**config.mk**
```make
export PLATFORM = asap7
export DESIGN_NAME = uklad_przerwan
export DESIGN_NICKNAME = d
export VERILOG_FILES = /design/src/rtl/uklad_przerwan_pkg.sv /design/src/rtl/uklad_przerwan_koder.sv /design/src/rtl/uklad_przerwan.sv
export SDC_FILE = /design/constraint.sdc
export NUM_CORES = 1
export LEC_CHECK = 0
export BUFFER_PORTS_ARGS = -buffer_cell BUFx4_ASAP7_75t_R
export CORE_ASPECT_RATIO = 1.4
export CORE_MARGIN = 2
export CORE_UTILIZATION = 50
export CORNER = WC
export DETAILED_ROUTE_END_ITERATION = 10
export GPL_TIMING_DRIVEN = 0
export PLACE_DENSITY = 0.81
export SYNTH_ARGS = -nofsm -noshare
export SYNTH_HDL_FRONTEND = slang
export SYNTH_SLANG_ARGS = --single-unit
```
**constraint.sdc**
```tcl
# times in ps, capacitances in fF
create_clock -name clk -period 480 [get_ports clk]
set_clock_uncertainty 5 [all_clocks]
set_input_delay 48 -clock clk [delete_from_list [all_inputs] [get_ports clk]]
set_output_delay 48 -clock clk [all_outputs]
set_load 3 [all_outputs]
```
**src/rtl/uklad_przerwan_pkg.sv**
```systemverilog
// Shared types and constants for the uklad_przerwan interrupt controller.
package uklad_przerwan_pkg;

    typedef enum logic [1:0] {
        IDLE    = 2'd0,
        REQ     = 2'd1,
        SERVICE = 2'd2
    } stan_t;

    localparam int N_SRC_DEF = 4;
    localparam int VEC_W_DEF = 3;

    // Source index map; lower index means higher priority
    localparam int SRC_LICZNIK = 0;
    localparam int SRC_1       = 1;
    localparam int SRC_2       = 2;
    localparam int SRC_3       = 3;

endpackage

```
**src/rtl/uklad_przerwan_koder.sv**
```systemverilog
// Combinational priority encoder: reports the lowest set index of elig.
module koder_priorytetu #(
    parameter int N_SRC = 4,
    parameter int VEC_W = 3
) (
    input  logic [N_SRC-1:0] elig,
    output logic [VEC_W-1:0] winner,
    output logic             any
);

    always_comb begin
        winner = '0;
        // Scan downwards so the lowest set index is the last one written
        for (int i = N_SRC - 1; i >= 0; i--) begin
            if (elig[i]) begin
                winner = VEC_W'(i);
            end
        end
        any = |elig;
    end

endmodule

```
**src/rtl/uklad_przerwan.sv**
```systemverilog
// Interrupt controller: edge-detected pending sources, CPU mask, fixed priority
// and a non-nesting req/ack/return handshake with the CPU.
module uklad_przerwan
    import uklad_przerwan_pkg::*;
#(
    parameter int N_SRC = N_SRC_DEF,
    parameter int VEC_W = VEC_W_DEF
) (
    input  logic             clk,
    input  logic             rst,
    input  logic [N_SRC-1:0] irq_src,
    input  logic [7:0]       wartosc,
    input  logic             zapisz_mask,
    input  logic             zapisz_clr,
    output logic             int_req,
    output logic [VEC_W-1:0] int_vec,
    input  logic             int_ack,
    input  logic             int_ret,
    output logic [7:0]       pending_o,
    output logic [7:0]       mask_o,
    output logic             in_service
);

    stan_t            stan, stan_nxt;
    logic [N_SRC-1:0] irq_prev;
    logic [N_SRC-1:0] pending, pend_nxt;
    logic [N_SRC-1:0] mask;
    logic             gie;
    logic [N_SRC-1:0] elig;
    logic [N_SRC-1:0] vec_onehot;
    logic             vec_elig;
    logic [VEC_W-1:0] winner;
    logic             any_elig;
    logic             req_nxt, srv_nxt, ack_take;
    logic [VEC_W-1:0] vec_nxt;
    logic             unused_wr;

    // Bits [6:N_SRC] of the write data have no backing register
    assign unused_wr = ^wartosc;

    assign elig = pending & mask & {N_SRC{gie}};

    koder_priorytetu #(
        .N_SRC (N_SRC),
        .VEC_W (VEC_W)
    ) u_koder (
        .elig   (elig),
        .winner (winner),
        .any    (any_elig)
    );

    always_comb begin
        vec_onehot = '0;
        for (int i = 0; i < N_SRC; i++) begin
            vec_onehot[i] = (int_vec == VEC_W'(i));
        end
        vec_elig = |(elig & vec_onehot);
    end

    always_comb begin
        stan_nxt = stan;
        req_nxt  = int_req;
        vec_nxt  = int_vec;
        srv_nxt  = in_service;
        ack_take = 1'b0;
        case (stan)
            IDLE: begin
                if (any_elig) begin
                    stan_nxt = REQ;
                    req_nxt  = 1'b1;
                    vec_nxt  = winner;
                end
            end
            REQ: begin
                // Ack takes precedence over a simultaneous withdraw
                if (int_ack) begin
                    ack_take = 1'b1;
                    stan_nxt = SERVICE;
                    req_nxt  = 1'b0;
                    srv_nxt  = 1'b1;
                end else if (!vec_elig) begin
                    stan_nxt = IDLE;
                    req_nxt  = 1'b0;
                end
            end
            SERVICE: begin
                if (int_ret) begin
                    stan_nxt = IDLE;
                    srv_nxt  = 1'b0;
                end
            end
            default: begin
                stan_nxt = IDLE;
                req_nxt  = 1'b0;
                srv_nxt  = 1'b0;
            end
        endcase
    end

    always_comb begin
        pend_nxt = pending;
        if (zapisz_clr) begin
            pend_nxt = pend_nxt & ~wartosc[N_SRC-1:0];
        end
        if (ack_take) begin
            pend_nxt = pend_nxt & ~vec_onehot;
        end
        // A fresh edge overrides any clear in the same cycle
        pend_nxt = pend_nxt | (irq_src & ~irq_prev);
    end

    always_ff @(posedge clk or negedge rst) begin
        if (!rst) begin
            stan       <= IDLE;
            irq_prev   <= '0;
            pending    <= '0;
            mask       <= '0;
            gie        <= 1'b0;
            int_req    <= 1'b0;
            int_vec    <= '0;
            in_service <= 1'b0;
        end else begin
            stan       <= stan_nxt;
            irq_prev   <= irq_src;
            pending    <= pend_nxt;
            int_req    <= req_nxt;
            int_vec    <= vec_nxt;
            in_service <= srv_nxt;
            if (zapisz_mask) begin
                mask <= wartosc[N_SRC-1:0];
                gie  <= wartosc[7];
            end
        end
    end

    always_comb begin
        pending_o              = '0;
        pending_o[N_SRC-1:0]   = pending;
        mask_o                 = '0;
        mask_o[N_SRC-1:0]      = mask;
        mask_o[7]              = gie;
    end

endmodule

```
After elaboration in Yosys (flattened, before gate mapping)
Cells that the tools add are included.
{ "word_totals": {"regBits": 20, "latchBits": 0, "ramBits": 0, "romBits": 0, "input_bits": 18, "out_inout_bits": 21, "wordCells": 57, "n_memories": 0} }
{ "op_classes": {"add_sub_neg": 0, "mul": 0, "div_mod_pow": 0, "order_cmp": 0, "n_eq_ne": 9, "shift": 0, "mux": 20, "bitwise_logic": 12, "n_reduce_logical": 8} }
{ "ops": {"columns": ["cell", "count"], "rows": [
  ["4-bit bitwise AND", 6],
  ["2-bit 2-to-1 mux", 8],
  ["4-bit NOT", 3],
  ["3-bit AND reduction", 3],
  ["4-bit 2-to-1 mux", 2],
  ["4-bit OR reduction", 2],
  ["1-bit 2-to-1 mux", 7],
  ["3-bit by 2-bit equality test with 1-bit output, second input constant", 2],
  ["2-bit inequality test, second input constant", 3],
  ["1-bit one-hot mux with 3 select lines", 2],
  ["2-bit one-hot mux with 3 select lines", 1],
  ["4-bit OR", 1],
  ["3-bit by 1-bit equality test with 1-bit output, second input constant", 1],
  ["3-bit zero test", 1],
  ["3-bit inequality test, second input constant", 1],
  ["2-bit by 1-bit equality test with 1-bit output, second input constant", 1],
  ["2-bit equality test, second input constant", 1],
  ["2-bit zero test", 1],
  ["1-bit NOT", 2],
  ["2-bit AND reduction", 1]
]} }

Logic depth before layout (Yosys ltp)
Gate-level depths: netlist of the first run.
{ "logic_depth": {"ltp_word": 7, "depth_mapped": 5, "ltp_nobuf": 4} }

Modules after synthesis
From an unflattened synthesis of the first run, not the netlist that was laid out.
{ "unflattened": {"hier_cells": 116, "area_unflattened_um2": 15.426} }
{ "by_module_without_submodules": {"columns": ["mod", "n_inst", "cells_each", "area_each_um2", "seq_area_each_um2"], "rows": [
  ["uklad_przerwan", 1, 108, 14.755, 7.582],
  ["koder_priorytetu", 1, 8, 0.671, 0.000]
]} }

Least setup slack after synthesis of the first run
OpenSTA, ideal clock, no wires.
{ "synth_timing": {"kind": "register to register", "start": "reg gie", "end": "reg int_req", "setup_time_ps": 38.8, "arrival_time_ps": 284.6, "t_required_ps": 436.2, "slack_ps": 151.6, "stages_incl_launch_ff": 6, "path_buffers": 1, "period_less_slack_ps": 328.4, "cell_sequence": "DFFASRHQNx1 > BUFx6f > OR5x1 > OA31x2 > AO31x2 > OAI21x1"} }
{ "synth_via": {"elab_chain_len": 5, "elab_cells_between_ends": 7, "classes_between": "2 x eq/ne; 2 x bitwise; 3 x reduce/logical"} }
{ "synth_rtl": {"columns": ["item", "line", "rtl"], "rows": [
  ["from (decl)", "uklad_przerwan.sv:28", "logic gie;"],
  ["from (signal assigned)", "uklad_przerwan.sv:131", "gie <= wartosc[7];"],
  ["4-bit bitwise AND *", "uklad_przerwan.sv:41", "assign elig = pending & mask & {N_SRC{gie}};"],
  ["4-bit bitwise AND", "uklad_przerwan.sv:57", "vec_elig = |(elig & vec_onehot);"],
  ["4-bit OR reduction", "uklad_przerwan.sv:57", null],
  ["3-bit inequality test (no source line)", null, null],
  ["3-bit AND reduction (no source line) *", null, null],
  ["to (signal assigned)", "uklad_przerwan.sv:126", "int_req <= req_nxt;"],
  ["to (decl)", "uklad_przerwan.sv:15", "output logic int_req,"]
]} }
Mark *: on every way between the ends. The rest lies on a longest branch, timed or not.
A chain may end at the register's enable or synchronous reset.

Worst setup path after layout of the first run
{ "layout_timing": {"start": "reg gie", "end": "out mask_o[7]"} }
{ "layout_lines": {"columns": ["item", "line", "rtl"], "rows": [
  ["to (decl)", "uklad_przerwan.sv:20", "output logic [7:0] mask_o,"]
]} }
No word-level cell between the ends.

==> run_results.csv, run 1 <==
group,metric,value,unit
status,status,"complete, no violations",
clocking,clock_sinks,19,
placement,place_hpwl,274,um
sta,relSlewSlack,70.6,%
clocking,cts_tree,"done",
yosys,syn_area,14.8,um2
detailed_routing,drt-total-wl,319,um
sta,setup_viol,0,
clocking,cts_root_buf,"BUFx2",
die,die_area,89.6,um2
finish,seq_area,7.20,um2
sta,worst_pin_slew,94.1,ps
die,initial_core_util,52.4,%
finish,antenna_cells,0,
clocking,cts_buffer_depth,2,
yosys,syn_area_per_cell,0.139,um2
setup_path,arrival,306,ps
global_route,grt_pass1_wl,526,um
setup_path,end_kind,"output pin",
power_and_ir_drop,power-per-cell-area,6280,nW/um2
finish,multi_input_area,5.48,um2
setup_path,cp.required,427,ps
placement,gp_congestion,0.518,
die,core,28.2,um2
clocking,cts_setup_buffers,0,
sta,setup_ws,121,ps
job,drv_cap,0,
die,rows,23,
detailed_routing,drtPass1Iterations,2,
finish,synthToLayoutAreaGrowth,39.9,%
sta,post-route-period-util,74.8,%
detailed_routing,routedWlPerCell,1.49,um
clocking,path_clk_slew,51,ps
clocking,numCtsBuffers,3,
die,ios,39,
die,die_x,8.59,um
detailed_routing,vias,1134,
global_route,grtUsageTotal,4.40,%
yosys,yosysTopAreaCell,"DFFASRHQNx1",
finish,final_cell_area,20.7,um2
placement,port_buffers,26,
placement,dp_slack,142,ps
yosys,synth_ff_type,"DFFASRHQNx1",
setup_path,critPathKind,"flip-flop to output pin",
clocking,cts-htree-levels,1,
sta,totalNegativeSetupSlack,0,ps
sta,finalHoldViolCount,0,
finish,drive_gt1_share,36.9,%
setup_path,startpoint_type,"flip-flop",
yosys,yosys-top-cells-count,"DFFASRHQNx1, INVx1, BUFx2",
yosys,ys_async_sr_fraction,100,%
die,die_h,10.4,um
global_route,grt_pass1_vias,1110,
min_path,holdCritPathClass,"input port to flip-flop",
detailed_routing,detail-route-antenna-nets,0,
yosys,synthTopCellsByArea,"DFFASRHQNx1, BUFx2, INVx1",
yosys,ys_ff_latch,19,
detailed_routing,drc,0,
finish,nets,187,
placement,dpl-instance-area,19.9,um2
yosys,netlist-cell-type-count,22,
yosys,yosysWarnings,1,
yosys,syn_inst,106,
setup_path,rrSetupSlack,137,ps
finish,fillCellCount,166,
sta,max_freq,2.79,GHz
power_and_ir_drop,peakVddDrop,4.70,mV
detailed_routing,drt_iter0_drc,17,
global_route,grt_max_degree,18,
clocking,clkLatencyLatePin,68,ps
detailed_routing,viasPerCell,5.30,
yosys,ys_seq_area_share,48.8,%
global_route,overflow,0,
sta,rsz0062_at_grt,"false",
sta,slew_violations,0,
power_and_ir_drop,p_leak,189,nW
sta,min_period,359,ps
yosys,yosysTopAreaCellShare,48.8,%
setup_path,critPathMaxFanout,8,
==> cell families (layout without fill, tap and decap cells) <==
| kind of cell | after synthesis | after routing | synth area share (%) |
|---|---|---|---|
| other | 2 | 27 | 0.592 |
| AO/OA/AOI/OAI | 22 | 22 | 19.2 |
| AND/OR/NAND/NOR | 29 | 29 | 17.9 |
| flip-flops | 19 | 19 | 48.8 |
| buffers and inverters | 34 | 71 | 13.5 |
==> power by group <==
group          switching [mW]  leakage (nW)  total (mW)  internal (mW)
combinational          0.0284           138      0.0581         0.0296
clock                  0.0110          3.77      0.0176        0.00661
sequential             0.0105          46.5      0.0540         0.0435
total                  0.0499           189       0.130         0.0797
==> cell type report <==
class | count | share of cell area [%]
sequential | 19 | 34.9
multi-input combinational | 51 | 26.5
timing repair buffer | 33 | 15.3
tap | 46 | 6.49
tie | 27 | 5.72
buffer | 15 | 5.65
inverter | 19 | 4.02
clock buffer | 4 | 1.41
==> routing by layer <==
layer / share of wire, % / GRT usage [%] / wire [um] / vias to the layer above
M6: 0 / 0 / 0 / 0
M7: 0 / 0 / 0 / -
M4: 7.5 / 1.73 / 24 / 23
M2: 34 / 7.98 / 107 / 610
M5: 5.0 / 1.72 / 16 / 0
M3: 54 / 9.77 / 171 / 66
M1: - / - / - / 435
==> sequential cells by signal (all words and copies together) (netlist names) <==
| signal | count |
|---|---|
| int_req | 1 |
| stan | 2 |
| gie | 1 |
| pending | 4 |
| int_vec | 2 |
| mask | 4 |
| in_service | 1 |
| irq_prev | 4 |
==> worst paths after layout <==
check                                     from                     to  depth (start not counted)
min reg2reg                int_req$_DFFE_PN0P_    int_req$_DFFE_PN0P_                          1
max in group asynchronous                  rst  irq_prev[2]$_DFF_PN0_                          4
max reg2reg                stan[1]$_DFFE_PN0P_   pending[3]$_DFF_PN0_                          5
min                                 irq_src[2]  irq_prev[2]$_DFF_PN0_                          2
min in group asynchronous                  rst    int_req$_DFFE_PN0P_                          3
max                            gie$_DFFE_PN0P_              mask_o[7]                          4
==> through the flow <==
| stage | util (%) | hold WS (ps) | power [mW] | instances |
|---|---|---|---|---|
| detailed placement | 70.5 | 59.9 | 0.113 | 203 |
| finish | 73.3 | 5.24 | 0.130 | 214 |
| global placement | 70.5 | 59.9 | 0.111 | 203 |
| global route | 73.3 | 2.81 | 0.135 | 214 |
| floorplan | - | 14.8 | 0.0936 | 131 |
| CTS | 73.3 | 7.06 | 0.130 | 214 |
==> critical path, stage by stage (launching register included) <==
cell and delay (ps):
DFFASRHQNx1 102, BUFx6f 39, INVx1 26, BUFx2 34, BUFx4 37
==> layout by cell type, fill, tap and decap left out, types with 2 or more instances in the layout <==
master / synthesis / routed
NOR2x1: 6 / 6
DFFASRHQNx1: 19 / 19
AO21x1: 7 / 7
AOI211x1: 2 / 2
BUFx2: 14 / 25
NAND2x1: 9 / 9
BUFx4: 0 / 26
TIELOx1: 1 / 8
OR2x2: 3 / 3
INVx1: 19 / 19
AO32x1: 5 / 5
TIEHIx1: 1 / 19
OR5x1: 2 / 2
OA22x2: 2 / 2
OA21x2: 2 / 2
OR3x1: 7 / 7
==> timing repair <==
| item | 4_1_cts | 5_1_grt |
|---|---|---|
| hold buffers | 7 | 0 |
| endpoints found under the hold margin | 23 | 0 |
| resized for setup | 0 | 0 |
Power figures use the tool's default switching activity.
==> run 2: changes to the inputs <==
==> constraint.sdc (replaced) <==
# times in ps, capacitances in fF
create_clock -name clk -period 357 [get_ports clk]
set_clock_uncertainty 5 [all_clocks]
set_input_delay 35.7 -clock clk [delete_from_list [all_inputs] [get_ports clk]]
set_output_delay 35.7 -clock clk [all_outputs]
set_load 3 [all_outputs]
==> run 2 against run 1 <==
  * Die area unchanged
  * Worst hold slack got worse by 4.5 ps
  * Final area increased by 2.5%
  * Sequential share of layout area decreased by 0.84 points
  * Global-route usage increased by 0.062 points
  * Non-clock buffer count increased by 7
  * Largest cell class unchanged
  * Largest power group unchanged
==> run_results.csv, run 2 (same netlist as run 1, synthesis figures left out) <==
group,metric,value,unit
status,status,"complete, no violations",
setup_path,critPathMaxFanout,8,
detailed_routing,drt_iter0_drc,21,
power_and_ir_drop,peakVddDrop,6.35,mV
clocking,cts_tree,"done",
clocking,cts_setup_buffers,0,
finish,fin_util,75.2,%
sta,worst_pin_slew,126,ps
detailed_routing,drc,0,
job,drv_cap,0,
finish,final_cell_mix,"BUFx2, BUFx4, INVx1, DFFASRHQNx1, TIEHIx1",
die,initial_core_util,52.4,%
sta,slew_violations,0,
setup_path,cp.required,316,ps
finish,nets,194,
global_route,grt_pass1_vias,1144,
sta,post-route-period-util,97.7,%
global_route,grtUsageTotal,4.46,%
detailed_routing,viasPerCell,5.21,
setup_path,timing.rr.start,"stan[1]$_DFFE_PN0P_",
sta,totalNegativeSetupSlack,0,ps
detailed_routing,drtPass1Iterations,2,
finish,multi_input_area,5.48,um2
global_route,overflow,0,
finish,antenna_cells,0,
sta,setup_viol,0,
finish,largest_registers,"irq_prev x4, mask x4, pending x4",
detailed_routing,vias,1152,
global_route,grt_max_degree,20,
clocking,clkLatencyLatePin,68,ps
clocking,cts_resized,0,
finish,final_cell_area,21.2,um2
power_and_ir_drop,power-per-cell-area,8290,nW/um2
placement,gp_congestion,0.518,
setup_path,end_kind,"output pin",
clocking,clock_sinks,19,
setup_path,arrival,308,ps
die,core,28.2,um2
sta,relSlewSlack,60.7,%
power_and_ir_drop,power,176,uW
placement,place_hpwl,274,um
power_and_ir_drop,p_leak,195,nW
setup_path,critPathMaxStageDelay,102,ps
setup_path,path_cells,"BUFx6f > INVx1 > BUFx2 > BUFx4",
min_path,hp-start,"wartosc[0]",
setup_path,critPathKind,"flip-flop to output pin",
sta,max_freq,2.87,GHz
sta,min_period,349,ps
clocking,numCtsBuffers,3,
finish,layout_commonest_cell,"BUFx2",
die,die_area,89.6,um2
clocking,cts_root_buf,"BUFx2",
sta,rsz0062_at_grt,"false",
die,ios,39,
finish,fillCellCount,157,
sta,finalHoldViolCount,0,
detailed_routing,drt-total-wl,327,um
die,die_h,10.4,um
finish,drive_gt1_share,39.4,%
setup_path,cp_slowest_cell,"DFFASRHQNx1",
min_path,holdCritPathClass,"input port to flip-flop",
finish,seq_area,7.20,um2
die,rows,23,
clocking,cts_buffer_depth,2,
setup_path,startpoint,"gie$_DFFE_PN0P_",
clocking,path_clk_slew,51,ps
clocking,cts_hold_buffers,12,
die,die_x,8.59,um
placement,dpl-instance-area,19.9,um2
detailed_routing,detail-route-antenna-nets,0,
setup_path,startpoint_type,"flip-flop",
placement,port_buffers,26,
clocking,cts-htree-levels,1,
finish,synthToLayoutAreaGrowth,43.3,%
global_route,grt_pass1_wl,537,um
detailed_routing,routedWlPerCell,1.48,um
==> run 2: where the power goes <==
group / internal (mW) / leakage, nW / switching [mW]
clock: 0.00889 / 3.77 / 0.0148
combinational: 0.0406 / 145 / 0.0385
sequential: 0.0584 / 46.5 / 0.0142
total: 0.108 / 195 / 0.0674
==> run 2: final timing paths <==
check	to	slack, ps	depth (start not counted)
worst max-delay path	mask_o[7]	8	4
worst min-delay path	mask[0]$_DFFE_PN0P_	0.7	2
worst max register to register	pending[3]$_DFF_PN0_	15	5
worst min register to register	int_req$_DFFE_PN0P_	81	1
max in group asynchronous	int_vec[1]$_DFFE_PN0P_	284	3
min in group asynchronous	irq_prev[2]$_DFF_PN0_	21	3
==> run 2: cell type report <==
cell class                 instances  area share, %
sequential                        19           34.0
multi-input combinational         51           25.9
timing repair buffer              40           17.4
tap                               46           6.34
tie                               27           5.58
buffer                            15           5.51
inverter                          19           3.93
clock buffer                       4           1.38
==> run 2: layer usage <==
layer / global-route usage [%] / wire length, um
M4: 1.64 / 25
M7: 0 / 0
M3: 10.1 / 178
M5: 1.54 / 15
M6: 0 / 0
M2: 8.10 / 108
==> run 2: critical path: cells and delay by family (launching register included) <==
family / cells / cell delay [ps]
buffers and inverters: 4 / 137
flip-flops: 1 / 102
==> run 2: stage by stage <==
step / setup slack, ps / hold WS, ps / instances
floorplan: 28.6 / 2.45 / 131
global placement: 23.9 / 47.6 / 203
detailed placement: 19.3 / 47.6 / 203
CTS: 11.5 / 0.318 / 219
global route: 1.74 / 0.365 / 221
finish: 8.16 / 0.691 / 221
==> run 3: changes to the inputs <==
--- a/config.mk
+++ b/config.mk
@@ -6,7 +6,8 @@
 export NUM_CORES = 1
 export LEC_CHECK = 0
 export BUFFER_PORTS_ARGS = -buffer_cell BUFx4_ASAP7_75t_R
-export CORE_ASPECT_RATIO = 1.4
+export CAP_MARGIN = 10
+export CORE_ASPECT_RATIO = 1.5
 export CORE_MARGIN = 2
 export CORE_UTILIZATION = 50
 export CORNER = WC
==> run 3 against run 2 <==
  * Critical path depth is 1 higher
  * Die area is 0.31% higher
  * Utilization is 0.050 points higher
  * Largest cell class unchanged
  * Largest power group unchanged
==> run_results.csv, run 3 (same netlist as run 1, synthesis figures left out) <==
group,metric,value,unit
status,status,"complete, no violations",
power_and_ir_drop,p_seq_share,41.3,%
power_and_ir_drop,power,176,uW
job,drv_cap,0,
global_route,use_m2,7.97,%
power_and_ir_drop,peakVddDrop,3.17,mV
die,ios,39,
global_route,grtUsageTotal,4.58,%
finish,antenna_cells,0,
global_route,grt_pass1_vias,1113,
die,initial_core_util,52.1,%
sta,whs,7.12,ps
power_and_ir_drop,p_int,108,uW
sta,relSlewSlack,60.1,%
detailed_routing,vias,1140,
finish,synthToLayoutAreaGrowth,44.3,%
finish,fillCellCount,166,
placement,gp_congestion,0.537,
power_and_ir_drop,power-per-cell-area,8240,nW/um2
sta,max_freq,2.89,GHz
global_route,grtUsagem4,1.59,%
die,rows,24,
finish,nets,195,
detailed_routing,detail-route-antenna-nets,0,
power_and_ir_drop,p_clk_share,13.4,%
clocking,clkLatencyLatePin,68,ps
power_and_ir_drop,swShare,38.4,%
detailed_routing,drt-total-wl,329,um
placement,place_hpwl,278,um
clocking,path_clk_slew,49,ps
power_and_ir_drop,p_leak,196,nW
clocking,cts_tree,"done",
setup_path,critPathKind,"flip-flop to flip-flop",
sta,rsz0062_at_grt,"false",
power_and_ir_drop,combPwrFrac,45.3,%
setup_path,arrival,407,ps
global_route,grt_pass1_wl,524,um
finish,largest_registers,"irq_prev x4, mask x4, pending x4",
finish,drive_gt1_share,40.3,%
sta,finalHoldViolCount,0,
setup_path,cp.required,419,ps
finish,multi_input_area,5.48,um2
detailed_routing,drtPass1Iterations,2,
sta,setup_ws,11.5,ps
setup_path,startpoint_type,"flip-flop",
die,die_x,8.44,um
sta,min_period,345,ps
sta,setup_viol,0,
die,die_area,89.9,um2
placement,port_buffers,26,
global_route,top_usage_layer,"M3",
sta,totalNegativeSetupSlack,0,ps
global_route,grtUsagem3,10.4,%
detailed_routing,routedWlPerCell,1.47,um
sta,slew_violations,0,
clocking,cts_buffer_depth,2,
finish,seq_area,7.20,um2
clocking,cts-htree-levels,1,
min_path,holdCritPathClass,"input port to flip-flop",
clocking,cts_root_buf,"BUFx2",
die,core,28.3,um2
detailed_routing,viasPerCell,5.09,
sta,post-route-period-util,96.8,%
clocking,cts_setup_buffers,0,
die,die_h,10.7,um
power_and_ir_drop,p_switching,67.4,uW
finish,layout_commonest_cell,"BUFx2",
clocking,clock_sinks,19,
placement,dp_slack,17.7,ps
detailed_routing,drt_iter0_drc,24,
setup_path,end_kind,"flip-flop",
clocking,numCtsBuffers,3,
detailed_routing,drc,0,
finish,final_cell_mix,"BUFx2, BUFx4, DFFASRHQNx1, TIEHIx1, INVx1",
sta,worst_pin_slew,128,ps
setup_path,critPathMaxFanout,7,
global_route,grt_max_degree,20,
global_route,overflow,0,
[run 3: layout make-up]
class / instances / area share [%]
repair buffers: 41 / 17.6
multi-input cells: 51 / 25.7
clock buffers: 4 / 1.37
tie cells: 27 / 5.54
well taps: 48 / 6.57
flip-flops and latches: 19 / 33.8
plain buffers: 15 / 5.47
inverters: 19 / 3.97
[run 3: worst paths after layout]
path | to | slack (ps) | cells after the start | startpoint
max | pending[2]$_DFF_PN0_ | 12 | 5 | stan[1]$_DFFE_PN0P_
min | mask[3]$_DFFE_PN0P_ | 7 | 2 | zapisz_mask
max reg2reg | pending[2]$_DFF_PN0_ | 12 | 5 | stan[1]$_DFFE_PN0P_
min reg2reg | int_req$_DFFE_PN0P_ | 82 | 1 | int_req$_DFFE_PN0P_
max in group asynchronous | in_service$_DFFE_PN0P_ | 285 | 3 | rst
min in group asynchronous | pending[2]$_DFF_PN0_ | 23 | 3 | rst
[run 3: critical path, cell delays in order, from the launching register on]
cell	delay, ps
DFFASRHQNx1	129
INVx1	24
OR3x1	61
OR3x1	51
AO32x1	46
BUFx2	29
[run 3: metrics by stage]
stage | instance area (um2) | utilization, % | instances
global route | 21.3 | 75.2 | 224
finish | 21.3 | 75.2 | 224
detailed placement | 19.9 | 70.3 | 205
global placement | 19.9 | 70.3 | 205
floorplan | 15.9 | - | 131
CTS | 21.3 | 75.2 | 224
[run 3: repair_timing]
action                                 in CTS  in global routing
resized for setup                           0                  1
setup endpoints to repair                   0                  1
hold buffers                               15                  0
endpoints found under the hold margin      29                  0
[run 3: routing by layer]
layer,vias up,part of all wire [%],routed length [um]
M7,-,0,0
M6,0,0,0
M5,0,6.4,21
M4,26,7.9,26
M3,58,55,182
M2,605,30,99
M1,451,-,-
[run 3: power groups by stage]
stage               combinational [mW]  sequential, mW  clock (mW)
CTS                             0.0802          0.0727      0.0240
global placement                0.0764          0.0733           0
floorplan                       0.0544          0.0713           0
detailed placement              0.0779          0.0740           0
finish                          0.0795          0.0726      0.0236
global route                    0.0835          0.0740      0.0256
